<file path="src/rtl/reg_dump_if.sv">
// Bundle of request and serial-output signals of the register dump path.
// Ports: start, regs_flat (to serializer); tx, busy, done, reg_idx (from serializer).
interface reg_dump_if #(
    parameter int NUM_REGS = 4,
    parameter int IDX_W    = (NUM_REGS > 1) ? $clog2(NUM_REGS) : 1
);
    logic                    start;
    logic [NUM_REGS*4-1:0]   regs_flat;
    logic                    tx;
    logic                    busy;
    logic                    done;
    logic [IDX_W-1:0]        reg_idx;

    modport master (
        output start, regs_flat,
        input  tx, busy, done, reg_idx
    );

    modport slave (
        input  start, regs_flat,
        output tx, busy, done, reg_idx
    );
endinterface

</file>
<file path="src/rtl/reg_dump_serializer.sv">
// Snapshots NUM_REGS 4-bit registers on start and shifts them out as
// 6-bit UART-style frames (start, 4 data LSB first, stop) on bus.tx.
// Ports: clk, rst_n (async active-low), bus (slave side of reg_dump_if).
module reg_dump_serializer #(
    parameter int NUM_REGS     = 4,
    parameter int CLKS_PER_BIT = 4
) (
    input  logic       clk,
    input  logic       rst_n,
    reg_dump_if.slave  bus
);
    localparam int IDX_W = (NUM_REGS > 1) ? $clog2(NUM_REGS) : 1;
    localparam int CNT_W = (CLKS_PER_BIT > 1) ? $clog2(CLKS_PER_BIT) : 1;
    localparam logic [CNT_W-1:0] CNT_LAST = CNT_W'(CLKS_PER_BIT - 1);
    localparam logic [IDX_W-1:0] IDX_LAST = IDX_W'(NUM_REGS - 1);

    localparam logic [1:0] S_IDLE  = 2'd0;
    localparam logic [1:0] S_START = 2'd1;
    localparam logic [1:0] S_DATA  = 2'd2;
    localparam logic [1:0] S_STOP  = 2'd3;

    logic [1:0]            state_q, state_d;
    logic [CNT_W-1:0]      cnt_q, cnt_d;
    logic [1:0]            bit_q, bit_d;
    logic [IDX_W-1:0]      idx_q, idx_d;
    logic [NUM_REGS*4-1:0] shadow_q, shadow_d;
    logic                  tx_q, tx_d;
    logic                  busy_q, busy_d;
    logic                  done_q, done_d;
    logic [3:0]            nib;

    assign nib = shadow_q[{idx_q, 2'b00} +: 4];

    // tx is computed for the state being entered so it stays a pure flop
    always_comb begin
        state_d  = state_q;
        cnt_d    = cnt_q;
        bit_d    = bit_q;
        idx_d    = idx_q;
        shadow_d = shadow_q;
        tx_d     = tx_q;
        busy_d   = busy_q;
        done_d   = 1'b0;
        if (state_q == S_IDLE) begin
            if (bus.start) begin
                shadow_d = bus.regs_flat;
                idx_d    = '0;
                cnt_d    = '0;
                bit_d    = '0;
                state_d  = S_START;
                busy_d   = 1'b1;
                tx_d     = 1'b0;
            end
        end else if (cnt_q != CNT_LAST) begin
            cnt_d = cnt_q + 1'b1;
        end else begin
            cnt_d = '0;
            unique case (state_q)
                S_START: begin
                    state_d = S_DATA;
                    bit_d   = 2'd0;
                    tx_d    = nib[0];
                end
                S_DATA: begin
                    if (bit_q == 2'd3) begin
                        state_d = S_STOP;
                        tx_d    = 1'b1;
                    end else begin
                        bit_d = bit_q + 2'd1;
                        tx_d  = nib[bit_q + 2'd1];
                    end
                end
                S_STOP: begin
                    if (idx_q == IDX_LAST) begin
                        state_d = S_IDLE;
                        busy_d  = 1'b0;
                        done_d  = 1'b1;
                        idx_d   = '0;
                        tx_d    = 1'b1;
                    end else begin
                        state_d = S_START;
                        idx_d   = idx_q + 1'b1;
                        tx_d    = 1'b0;
                    end
                end
                default: begin
                    state_d = S_IDLE;
                    busy_d  = 1'b0;
                    tx_d    = 1'b1;
                end
            endcase
        end
    end

    always_ff @(posedge clk or negedge rst_n) begin
        if (!rst_n) begin
            state_q  <= S_IDLE;
            cnt_q    <= '0;
            bit_q    <= '0;
            idx_q    <= '0;
            shadow_q <= '0;
            tx_q     <= 1'b1;
            busy_q   <= 1'b0;
            done_q   <= 1'b0;
        end else begin
            state_q  <= state_d;
            cnt_q    <= cnt_d;
            bit_q    <= bit_d;
            idx_q    <= idx_d;
            shadow_q <= shadow_d;
            tx_q     <= tx_d;
            busy_q   <= busy_d;
            done_q   <= done_d;
        end
    end

    assign bus.tx      = tx_q;
    assign bus.busy    = busy_q;
    assign bus.done    = done_q;
    assign bus.reg_idx = idx_q;
endmodule
</file>
<file path="src/flat_wrapper.sv">
// flat-port wrapper written by rule: the top's interface ports become plain ports
module reg_dump_serializer_flat 
#(
    parameter int NUM_REGS     = 4,
    parameter int CLKS_PER_BIT = 4
)
  (clk, rst_n, bus_start, bus_regs_flat, bus_tx, bus_busy, bus_done, bus_reg_idx);
  reg_dump_if #(.NUM_REGS(NUM_REGS)) bus_i ();
  input  logic clk;
  input  logic rst_n;
  input wire logic [$bits(bus_i.start)-1:0] bus_start;
  input wire logic [$bits(bus_i.regs_flat)-1:0] bus_regs_flat;
  output wire logic [$bits(bus_i.tx)-1:0] bus_tx;
  output wire logic [$bits(bus_i.busy)-1:0] bus_busy;
  output wire logic [$bits(bus_i.done)-1:0] bus_done;
  output wire logic [$bits(bus_i.reg_idx)-1:0] bus_reg_idx;
  assign bus_i.start = bus_start;
  assign bus_i.regs_flat = bus_regs_flat;
  assign bus_tx = bus_i.tx;
  assign bus_busy = bus_i.busy;
  assign bus_done = bus_i.done;
  assign bus_reg_idx = bus_i.reg_idx;
  reg_dump_serializer #(.NUM_REGS(NUM_REGS), .CLKS_PER_BIT(CLKS_PER_BIT)) u_core (.clk(clk), .rst_n(rst_n), .bus(bus_i));
endmodule
</file>
<file path="config.mk">
export PLATFORM = asap7
export DESIGN_NAME = reg_dump_serializer_flat
export DESIGN_NICKNAME = d
export VERILOG_FILES = /design/src/rtl/reg_dump_if.sv /design/src/rtl/reg_dump_serializer.sv /design/src/flat_wrapper.sv
export SDC_FILE = /design/constraint.sdc
export NUM_CORES = 1
export LEC_CHECK = 0
export BUFFER_PORTS_ARGS = -buffer_cell BUFx2_ASAP7_75t_R
export CORE_MARGIN = 1.2
export CORE_UTILIZATION = 51
export CORNER = TC
export CTS_BUF_LIST = BUFx16f_ASAP7_75t_R
export DETAILED_ROUTE_END_ITERATION = 10
export PLACE_DENSITY = 0.88
export SLEW_MARGIN = 25
export SYNTH_ARGS = -nofsm -noshare
export SYNTH_HDL_FRONTEND = slang
export SYNTH_SLANG_ARGS = --single-unit
</file>
<file path="constraint.sdc">
# times in ps, capacitances in fF
create_clock -name clk -period 240 [get_ports clk]
set_clock_uncertainty 20 [all_clocks]
set_input_delay 72 -clock clk [delete_from_list [all_inputs] [get_ports clk]]
set_output_delay 72 -clock clk [all_outputs]
set_load 0.5 [all_outputs]
</file>
# ---- Yosys cells after proc, flatten, opt, wreduce, memory -nomap -nowiden
# Cells that the tools add are included.
dict set report totals {
  ramBits 0
  elab_cells 68
  ff_bits 27
  mem_count 0
  latch_bits 0
  romBits 0
  in_bits 19
}
dict set report classes {
  div 0
  order_cmp 1
  reduce_logical 10
  bitwise_logic 0
  add_sub_neg 3
  mux 33
  n_shift 1
  multipliers 0
  eq_ne 12
}
# operator count
set ops {}
lappend ops {{$mux W2} 14}
lappend ops {{$shiftx A16 B5 Y4} 1}
lappend ops {{$mux W1} 14}
lappend ops {{$eq A2 B2 Y1 const B} 4}
lappend ops {{$reduce_and A4 Y1} 2}
lappend ops {{$add A2 B1 Y2 const B} 3}
lappend ops {{$ne A3 B1 Y1 const B} 2}
lappend ops {{$pmux W2 S3} 1}
lappend ops {{$reduce_and A3 Y1} 2}
lappend ops {{$ne A2 B1 Y1 const B} 2}
lappend ops {{$ne A2 B2 Y1 const B} 2}
lappend ops {{$pmux W2 S2} 1}
lappend ops {{$reduce_and A2 Y1} 2}
lappend ops {{$lt A2 B3 Y1 const B} 1}
lappend ops {{$ne A3 B2 Y1 const B} 1}
lappend ops {{$pmux W1 S3} 1}
lappend ops {{$reduce_bool A3 Y1} 1}
lappend ops {{$bmux W1 S2} 1}
lappend ops {{$eq A2 B1 Y1 const B} 1}
lappend ops {{$logic_not A2 Y1} 1}
lappend ops {{$pmux W1 S2} 1}
lappend ops {{$reduce_bool A2 Y1} 1}
lappend ops {{$reduce_or A2 Y1} 1}

# ---- Depth between registers and ports, before layout
# Gate-level depths: netlist (run 1).
dict set report depth {
  ltp_word 7
  ltp_mapped 7
  depth_no_buf 5
}

# ---- Worst setup path before layout (run 1)
# OpenSTA, ideal clock, no wires.
dict set report synth_timing {
  path_type {reg-to-reg}
  startpoint {reg u_core.state_q[1]}
  endpoint {reg u_core.bit_q[1]}
  stages_incl_launch_ff 8
  path_slack_ps -12.0
  setup_time_ps 22.5
  arrival_ps 209.5
  cell_sequence {DFFASRHQNx1 > BUFx3 > NAND2x1 > AO21x1 > BUFx3 > NAND2x1 > OA21x2 > AOI21x1}
}
dict set report synth_via {
  elab_chain_len 4
  elab_cells_between_ends 11
  classes_between {5 x eq/ne; 3 x mux; 3 x reduce/logical}
}
# element line
set synth_lines {}
lappend synth_lines {{start, declared} reg_dump_serializer.sv:22} ;# logic [1:0] state_q, state_d;
lappend synth_lines {{start signal, assigned} reg_dump_serializer.sv:106} ;# state_q <= state_d;
lappend synth_lines {{$eq A2 B2 Y1 or $eq A2 B1 Y1 (tied branches)} reg_dump_serializer.sv:58} ;# unique case (state_q)
lappend synth_lines {{$pmux W2 S2} reg_dump_serializer.sv:58}
lappend synth_lines {{$mux W2} reg_dump_serializer.sv:54} ;# end else if (cnt_q != CNT_LAST) begin
lappend synth_lines {{$mux W2} reg_dump_serializer.sv:44} ;# if (state_q == S_IDLE) begin
lappend synth_lines {{end signal, assigned} reg_dump_serializer.sv:108} ;# bit_q <= bit_d;
lappend synth_lines {{end, declared} reg_dump_serializer.sv:24} ;# logic [1:0] bit_q, bit_d;
# Several ways; a longest one is shown, not always the timed one. The select of a mux whose other input is x is not followed.
# A chain may end at the register's enable or synchronous reset.

# ---- Final worst setup path (run 1)
dict set report layout_timing {
  startpoint {reg u_core.idx_q[0] (netlist: u_core.bus.reg_idx[0])}
  endpoint {reg u_core.tx_q (netlist: u_core.bus.tx)}
}
dict set report layout_via {
  elab_chain_len 7
  elab_cells_between_ends 9
  classes_between {1 x eq/ne; 1 x shift; 7 x mux}
}
# element line
set layout_lines {}
lappend layout_lines {{start, declared} reg_dump_serializer.sv:25} ;# logic [IDX_W-1:0] idx_q, idx_d;
lappend layout_lines {{start signal, assigned} reg_dump_serializer.sv:109} ;# idx_q <= idx_d;
lappend layout_lines {{$shiftx A16 B5 Y4} reg_dump_serializer.sv:32} ;# assign nib = shadow_q[{idx_q, 2'b00} +: 4];
lappend layout_lines {{$bmux W1 S2} reg_dump_serializer.sv:70} ;# tx_d = nib[bit_q + 2'd1];
lappend layout_lines {{$mux W1 (not written as such)} reg_dump_serializer.sv:70}
lappend layout_lines {{$mux W1} reg_dump_serializer.sv:65} ;# if (bit_q == 2'd3) begin
lappend layout_lines {{$pmux W1 S3 (*)} reg_dump_serializer.sv:58}
lappend layout_lines {{$mux W1 (*)} reg_dump_serializer.sv:54}
lappend layout_lines {{$mux W1 (*)} reg_dump_serializer.sv:44}
lappend layout_lines {{end signal, assigned} reg_dump_serializer.sv:111} ;# tx_q <= tx_d;
lappend layout_lines {{end, declared} reg_dump_serializer.sv:27} ;# logic tx_q, tx_d;
# Mark *: on every way between the ends. The rest lies on a longest branch, timed or not. The select of a mux whose other input is x is not followed.

==> impl_metrics.env, run 1 <==
export IMPL_worstSkewPairLatency_ps=38
export IMPL_firstDrtPassIters=2
export IMPL_yosysWarnings=1
export IMPL_stdcell_count=261
export IMPL_status="complete, but fails checks"
export IMPL_hold_violations=0
export IMPL_synth_top_cells_by_count="27 x DFFASRHQNx1, 23 x AO21x1, 15 x NOR2x1"
export IMPL_finalSetupViolations=4
export IMPL_start_util_pct=53.1
export IMPL_yosysUniqueCellTypes=25
export IMPL_cts_sinks=27
export IMPL_synth_async_sr_flop_share_pct=100
export IMPL_cp_arrival_ps=267
export IMPL_synth_most_common_cell="DFFASRHQNx1"
export IMPL_p_leak_nw=21.3
export IMPL_syn_avg_cell_area_um2=0.146
export IMPL_slew_viol_final=0
export IMPL_crit_type="reg2reg"
export IMPL_die_h_um=8.79
export IMPL_clock_path_buffers=2
export IMPL_cts_buffers=3
export IMPL_fin_util_pct=72.6
export IMPL_dpl_cell_area_um2=26.0
export IMPL_cpPeakStageDelay_ps=58
export IMPL_min_path_type="in2async"
export IMPL_dominantRegCellSynth="DFFASRHQNx1"
export IMPL_core_um2=39.2
export IMPL_p_total_uw=874
export IMPL_violations="negative setup slack"
export IMPL_netlist_area_leader_share_pct=49.1
export IMPL_ys_seq_elements=27
export IMPL_drt_total_wl_um=427
export IMPL_ir_worst_vdd_uv=11200
export IMPL_dp_cells=247
export IMPL_fmaxAchievable_mhz=3910
export IMPL_dpl_worst_slack_ps=-11.1
export IMPL_grt_start_max_net_pins=26
export IMPL_period_share_pct=107
export IMPL_path_cells="BUFx6f > BUFx6f > NAND2x2 > OA211x2 > OA21x2 > OA211x2 > OA22x2"
export IMPL_worst_pin_slew_ps=106
export IMPL_max_slew_margin_pct=66.9
export IMPL_antenna_cells=0
export IMPL_rr_worst_depth=7
export IMPL_io_pin_count=24
export IMPL_clk_pin_slew_ps=13
export IMPL_grt_pass1_wl_um=684
export IMPL_synth_area_um2=20.8
export IMPL_row_count=23
export IMPL_overflow=0
export IMPL_die_x_um=8.79
export IMPL_track_usage_pct=6.80
export IMPL_synth_seq_area_share_pct=49.1
export IMPL_drtIter0Drc=50
export IMPL_slowest_stage="DFFASRHQNx1"
export IMPL_dp_hpwl_um=288
export IMPL_p_per_area_nw_per_um2=30700
export IMPL_yosys_area_top_type="DFFASRHQNx1"
export IMPL_area_growth_pct=36.6
export IMPL_worstPathRequired_ps=251
export IMPL_path_max_fanout=7
export IMPL_drt_drc_violations_left=0
export IMPL_nNetsFinal=235
export IMPL_post_route_min_period_ps=256
export IMPL_design_die_area_um2=77.3
export IMPL_worst_slack_ps=-15.6
export IMPL_routedWlPerCell_um=1.64
export IMPL_fillers=186
export IMPL_via_count=1574
export IMPL_layout_drive_gt1_share_pct=43.3
export IMPL_grt_pass1_vias=1529
export IMPL_cts_tree="done"
export IMPL_hold_buffers=0
export IMPL_rsz0062_at_grt="true"
export IMPL_viasPerCell=6.03
export IMPL_final_area_um2=28.5
export IMPL_maxCapViolCount=0
export IMPL_place_congestion=0.478
export IMPL_htree_num_levels=1
export IMPL_synthCells=143
export IMPL_portBuffers=23
export IMPL_worstSetupEndpointType="register"
export IMPL_drtAntennaViolNets=0
export IMPL_cts_root_buffer="BUFx16f"
export IMPL_start_kind="register"
export IMPL_synthTopCellsByArea="DFFASRHQNx1 49%, AO21x1 9.7%, NOR2x1 6.3%"
-- cell usage in the layout (no fill, tap or decap) --
master	Yosys	final
DFFASRHQNx1	27	27
NAND2x1	8	5
AO21x2	0	1
AOI21x1	2	2
XNOR2x2	2	2
BUFx16f	0	3
INVx2	2	2
INVx1	12	12
OR3x1	3	3
BUFx2	4	24
AOI211x1	1	1
TIEHIx1	1	27
INVx4	0	1
NAND2x2	0	3
OAI21x1	5	5
BUFx12f	1	1
AND3x1	4	3
OA21x2	6	6
AO21x1	23	22
OA211x2	7	7
OR2x2	2	2
BUFx6f	1	5
AND3x4	0	1
OR4x1	1	1
AND2x2	10	10
NOR2x1	15	12
AOI22x1	1	1
NOR2x2	0	3
AO221x1	1	1
BUFx3	3	21
OA22x2	1	1
-- final timing paths --
check,slack [ps],to,start
max,-16,u_core.bus.tx,u_core.bus.reg_idx[0]
min,30,u_core.shadow_q[9],rst_n
max reg2reg,-16,u_core.bus.tx,u_core.bus.reg_idx[0]
min reg2reg,37,u_core.bus.busy,u_core.bus.busy
max in group asynchronous,103,u_core.state_q[1],rst_n
min in group clk,35,u_core.shadow_q[3],bus_regs_flat[3]
-- final cells by class --
type / count / area (um2) / share of cell area, %
multi-input combinational: 92 / 9.45 / 33.2
clock buffer: 3 / 0.962 / 3.38
timing repair buffer: 51 / 4.58 / 16.1
tie: 27 / 1.18 / 4.15
inverter: 14 / 0.642 / 2.25
sequential: 27 / 10.2 / 35.9
clock inverter: 1 / 0.0875 / 0.307
tap: 46 / 1.34 / 4.71
-- power by group --
part           internal (mW)  switching [mW]
clock                 0.0889          0.0500
combinational          0.260           0.208
sequential             0.220          0.0464
total                  0.569           0.305
-- worst max-delay path: cells and delay by family (launching register included) --
family | cells | cell delay, ps
buf+inv | 2 | 43
compound gates | 4 | 120
flops | 1 | 58
simple gates | 1 | 7
-- state kept, by name, summed over array words and instances (netlist names) --
signal	cells
u_core.bus.busy	1
u_core.cnt_q	2
u_core.state_q	2
u_core.bus.reg_idx	2
u_core.bus.tx	1
u_core.shadow_q	16
u_core.bus.done	1
u_core.bit_q	2
-- repair_timing --
action / 4_1_cts / 5_1_grt
setup buffers: 4 / 5
gates resized for setup: 4 / 5
pin swaps: 0 / 4
cloned: 0 / 1
setup endpoints to repair: 13 / 14
-- per-layer routing --
| layer | track usage, % | routed length [um] | up-vias |
|---|---|---|---|
| M2 | 13.9 | 137 | 848 |
| M1 | - | - | 589 |
| M4 | 2.51 | 51 | 17 |
| M3 | 14.8 | 223 | 120 |
| M6 | 0 | 0 | 0 |
| M5 | 1.83 | 14 | 0 |
| M7 | 0 | 0 | - |
-- logic make-up (layout without fill, tap and decap cells) --
logic type,Yosys count,in the layout,share of synthesized area (%)
xor+xnor,2,2,1.54
other cells,1,27,0.210
buf+inv,23,69,7.69
simple gates,43,43,18.1
compound gates,47,47,23.4
flops,27,27,49.1
-- per-stage QoR --
stage          setup TNS, ps  hold WS (ps)
2_1_floorplan          -13.7          25.3
3_3_place_gp           -58.8          36.4
3_5_place_dp            -115          37.2
4_1_cts                -30.1          31.6
5_1_grt                -78.7          33.7
6_report               -51.8          30.1
Note: power is estimated with default switching activity, not from simulation.
==> run 2, diff against run 1 <==
--- a/config.mk
+++ b/config.mk
@@ -5,7 +5,7 @@
 export SDC_FILE = /design/constraint.sdc
 export NUM_CORES = 1
 export LEC_CHECK = 0
-export BUFFER_PORTS_ARGS = -buffer_cell BUFx2_ASAP7_75t_R
+export BUFFER_PORTS_ARGS = -buffer_cell BUFx3_ASAP7_75t_R
 export CORE_MARGIN = 1.2
 export CORE_UTILIZATION = 51
 export CORNER = TC
==> run 2 against run 1 <==
The flow still finishes with violations (negative setup slack). Fmax up 1.2%. Critical path depth down 1. Die area unchanged. Core utilization down 1.7 points. Global-route usage down 0.13 points. Combinational power down 5.3%. Critical path type unchanged. Critical endpoint unchanged. Highest routed layer unchanged.
==> impl_metrics.env, run 2 (same netlist as run 1, synthesis figures left out) <==
export IMPL_path_cells="BUFx2 > NAND2x1 > OA211x2 > OA211x2 > OR2x2 > OA22x2"
export IMPL_top_register="u_core.shadow_q"
export IMPL_htree_num_levels=1
export IMPL_via_count=1496
export IMPL_cpPeakStageDelay_ps=62
export IMPL_cp_arrival_ps=264
export IMPL_rsz0062_at_grt="true"
export IMPL_area_growth_pct=33.4
export IMPL_stdcell_count=255
export IMPL_grt_start_max_net_pins=28
export IMPL_cts_root_buffer="BUFx16f"
export IMPL_clock_path_buffers=2
export IMPL_drt_drc_violations_left=0
export IMPL_hold_buffers=0
export IMPL_p_sw_uw=289
export IMPL_layout_drive_gt1_share_pct=39.2
export IMPL_swShare_pct=34.4
export IMPL_p_comb_share_pct=52.7
export IMPL_intPower_uw=552
export IMPL_wl_m2_um=130
export IMPL_antenna_cells=0
export IMPL_final_area_um2=27.8
export IMPL_viasPerCell=5.87
export IMPL_ir_worst_vdd_uv=9980
export IMPL_m3_length_um=216
export IMPL_violations="negative setup slack"
export IMPL_hold_violations=0
export IMPL_grt_pass1_wl_um=668
export IMPL_design_die_area_um2=77.3
export IMPL_cts_buffers=3
export IMPL_critical_path_top_delay_family="compound AO/OA/AOI/OAI gates"
export IMPL_routedWlPerCell_um=1.56
export IMPL_dp_cells=247
export IMPL_start_kind="register"
export IMPL_worstSkewPairLatency_ps=38
export IMPL_layout_cells_most_common="BUFx3"
export IMPL_multi_input_area_um2=9.16
export IMPL_die_x_um=8.79
export IMPL_drtAntennaViolNets=0
export IMPL_worst_slack_ps=-12.6
export IMPL_cts_tree="done"
export IMPL_cts_sinks=27
export IMPL_min_path_type="in2async"
export IMPL_worst_pin_slew_ps=81.0
export IMPL_crit_type="reg2reg"
export IMPL_overflow=0
export IMPL_firstDrtPassIters=2
export IMPL_p_per_area_nw_per_um2=30200
export IMPL_portBuffers=23
export IMPL_final_cell_mix="39 x BUFx3, 27 x DFFASRHQNx1, 27 x TIEHIx1, 22 x AO21x1, 15 x NOR2x1"
export IMPL_die_h_um=8.79
export IMPL_slew_viol_final=0
export IMPL_status="complete, but fails checks"
export IMPL_path_max_fanout=7
export IMPL_grt_pass1_vias=1550
export IMPL_max_slew_margin_pct=74.7
export IMPL_worstPathRequired_ps=252
export IMPL_slowest_stage="DFFASRHQNx1"
export IMPL_worstSetupEndpointType="register"
export IMPL_nNetsFinal=229
export IMPL_clk_pin_slew_ps=12
export IMPL_power_share_clock_pct=15.9
export IMPL_path_buf_inv=1
export IMPL_io_pin_count=24
export IMPL_p_leak_nw=20.6
export IMPL_m4_length_um=37
export IMPL_track_usage_pct=6.67
export IMPL_finalSetupViolations=2
export IMPL_drt_total_wl_um=398
export IMPL_place_congestion=0.473
export IMPL_core_um2=39.2
export IMPL_start_util_pct=53.1
export IMPL_path_common_cell="OA211x2"
export IMPL_hold_ws_ps=22.5
export IMPL_seqPwrFrac_pct=31.4
export IMPL_drtIter0Drc=21
export IMPL_fillers=174
export IMPL_dp_hpwl_um=302
export IMPL_fmaxAchievable_mhz=3960
export IMPL_largest_reg_flops=16
export IMPL_post_route_min_period_ps=253
export IMPL_seqCellArea_um2=10.2
export IMPL_row_count=23
export IMPL_period_share_pct=105
export IMPL_dpl_cell_area_um2=26.3
export IMPL_maxCapViolCount=0
-- run 2: cell count changes in the layout (fill, tap and decap cells not counted), sizes merged --
cell	change
BUF	-6
-- run 2: power by group through the flow --
stage	sequential, mW	combinational [mW]	clock, mW
2_1_floorplan	0.264	0.339	0
3_3_place_gp	0.265	0.409	0
3_5_place_dp	0.267	0.418	0
4_1_cts	0.265	0.440	0.133
5_1_grt	0.269	0.465	0.136
6_report	0.264	0.444	0.133
-- run 2: path summary, 6_finish.rpt --
kind	slack, ps	cells past startpoint	to	start
worst max-delay path	-13	6	u_core.bus.tx	u_core.bus.reg_idx[0]
worst min-delay path	22	1	u_core.shadow_q[13]	rst_n
worst max register to register	-13	6	u_core.bus.tx	u_core.bus.reg_idx[0]
worst min register to register	36	1	u_core.bus.busy	u_core.bus.busy
max in group asynchronous	135	1	u_core.bus.tx	rst_n
min in group clk	34	2	u_core.shadow_q[2]	bus_regs_flat[2]
-- run 2: area by class of cell --
| cell class | instances | area share [%] |
|---|---|---|
| sequential | 27 | 36.8 |
| multi-input combinational | 92 | 32.9 |
| timing repair buffer | 45 | 15.1 |
| tap | 46 | 4.82 |
| tie | 27 | 4.25 |
| clock buffer | 3 | 3.46 |
| inverter | 14 | 2.46 |
| clock inverter | 1 | 0.157 |
-- run 2: what timing repair did --
item / 4_1_cts / 5_1_grt
pin swaps: 0 / 1
setup endpoints to repair: 3 / 4
endpoints found under the hold margin: 0 / 0
resized for setup: 4 / 1
setup buffers: 2 / 1
cloned: 1 / 0
-- run 2: routing by layer --
layer  GRT usage (%)  up-vias  share of wire (%)
M1                 -      577                  -
M2              12.7      825                 33
M3              15.5       80                 54
M4              1.97       14                9.3
M5              1.95        0                3.8
M6                 0        0                  0
M7                 0        -                  0
-- run 2: metrics by stage --
stage,power (mW),setup TNS [ps],setup WS (ps),utilization (%)
2_1_floorplan,0.603,-13.7,-6.41,-
3_3_place_gp,0.674,-36.1,-4.27,67.0
3_5_place_dp,0.684,-66.7,-8.33,67.0
4_1_cts,0.838,-24.2,-12.5,70.6
5_1_grt,0.870,-36.8,-17.9,70.9
6_report,0.841,-24.5,-12.6,70.9
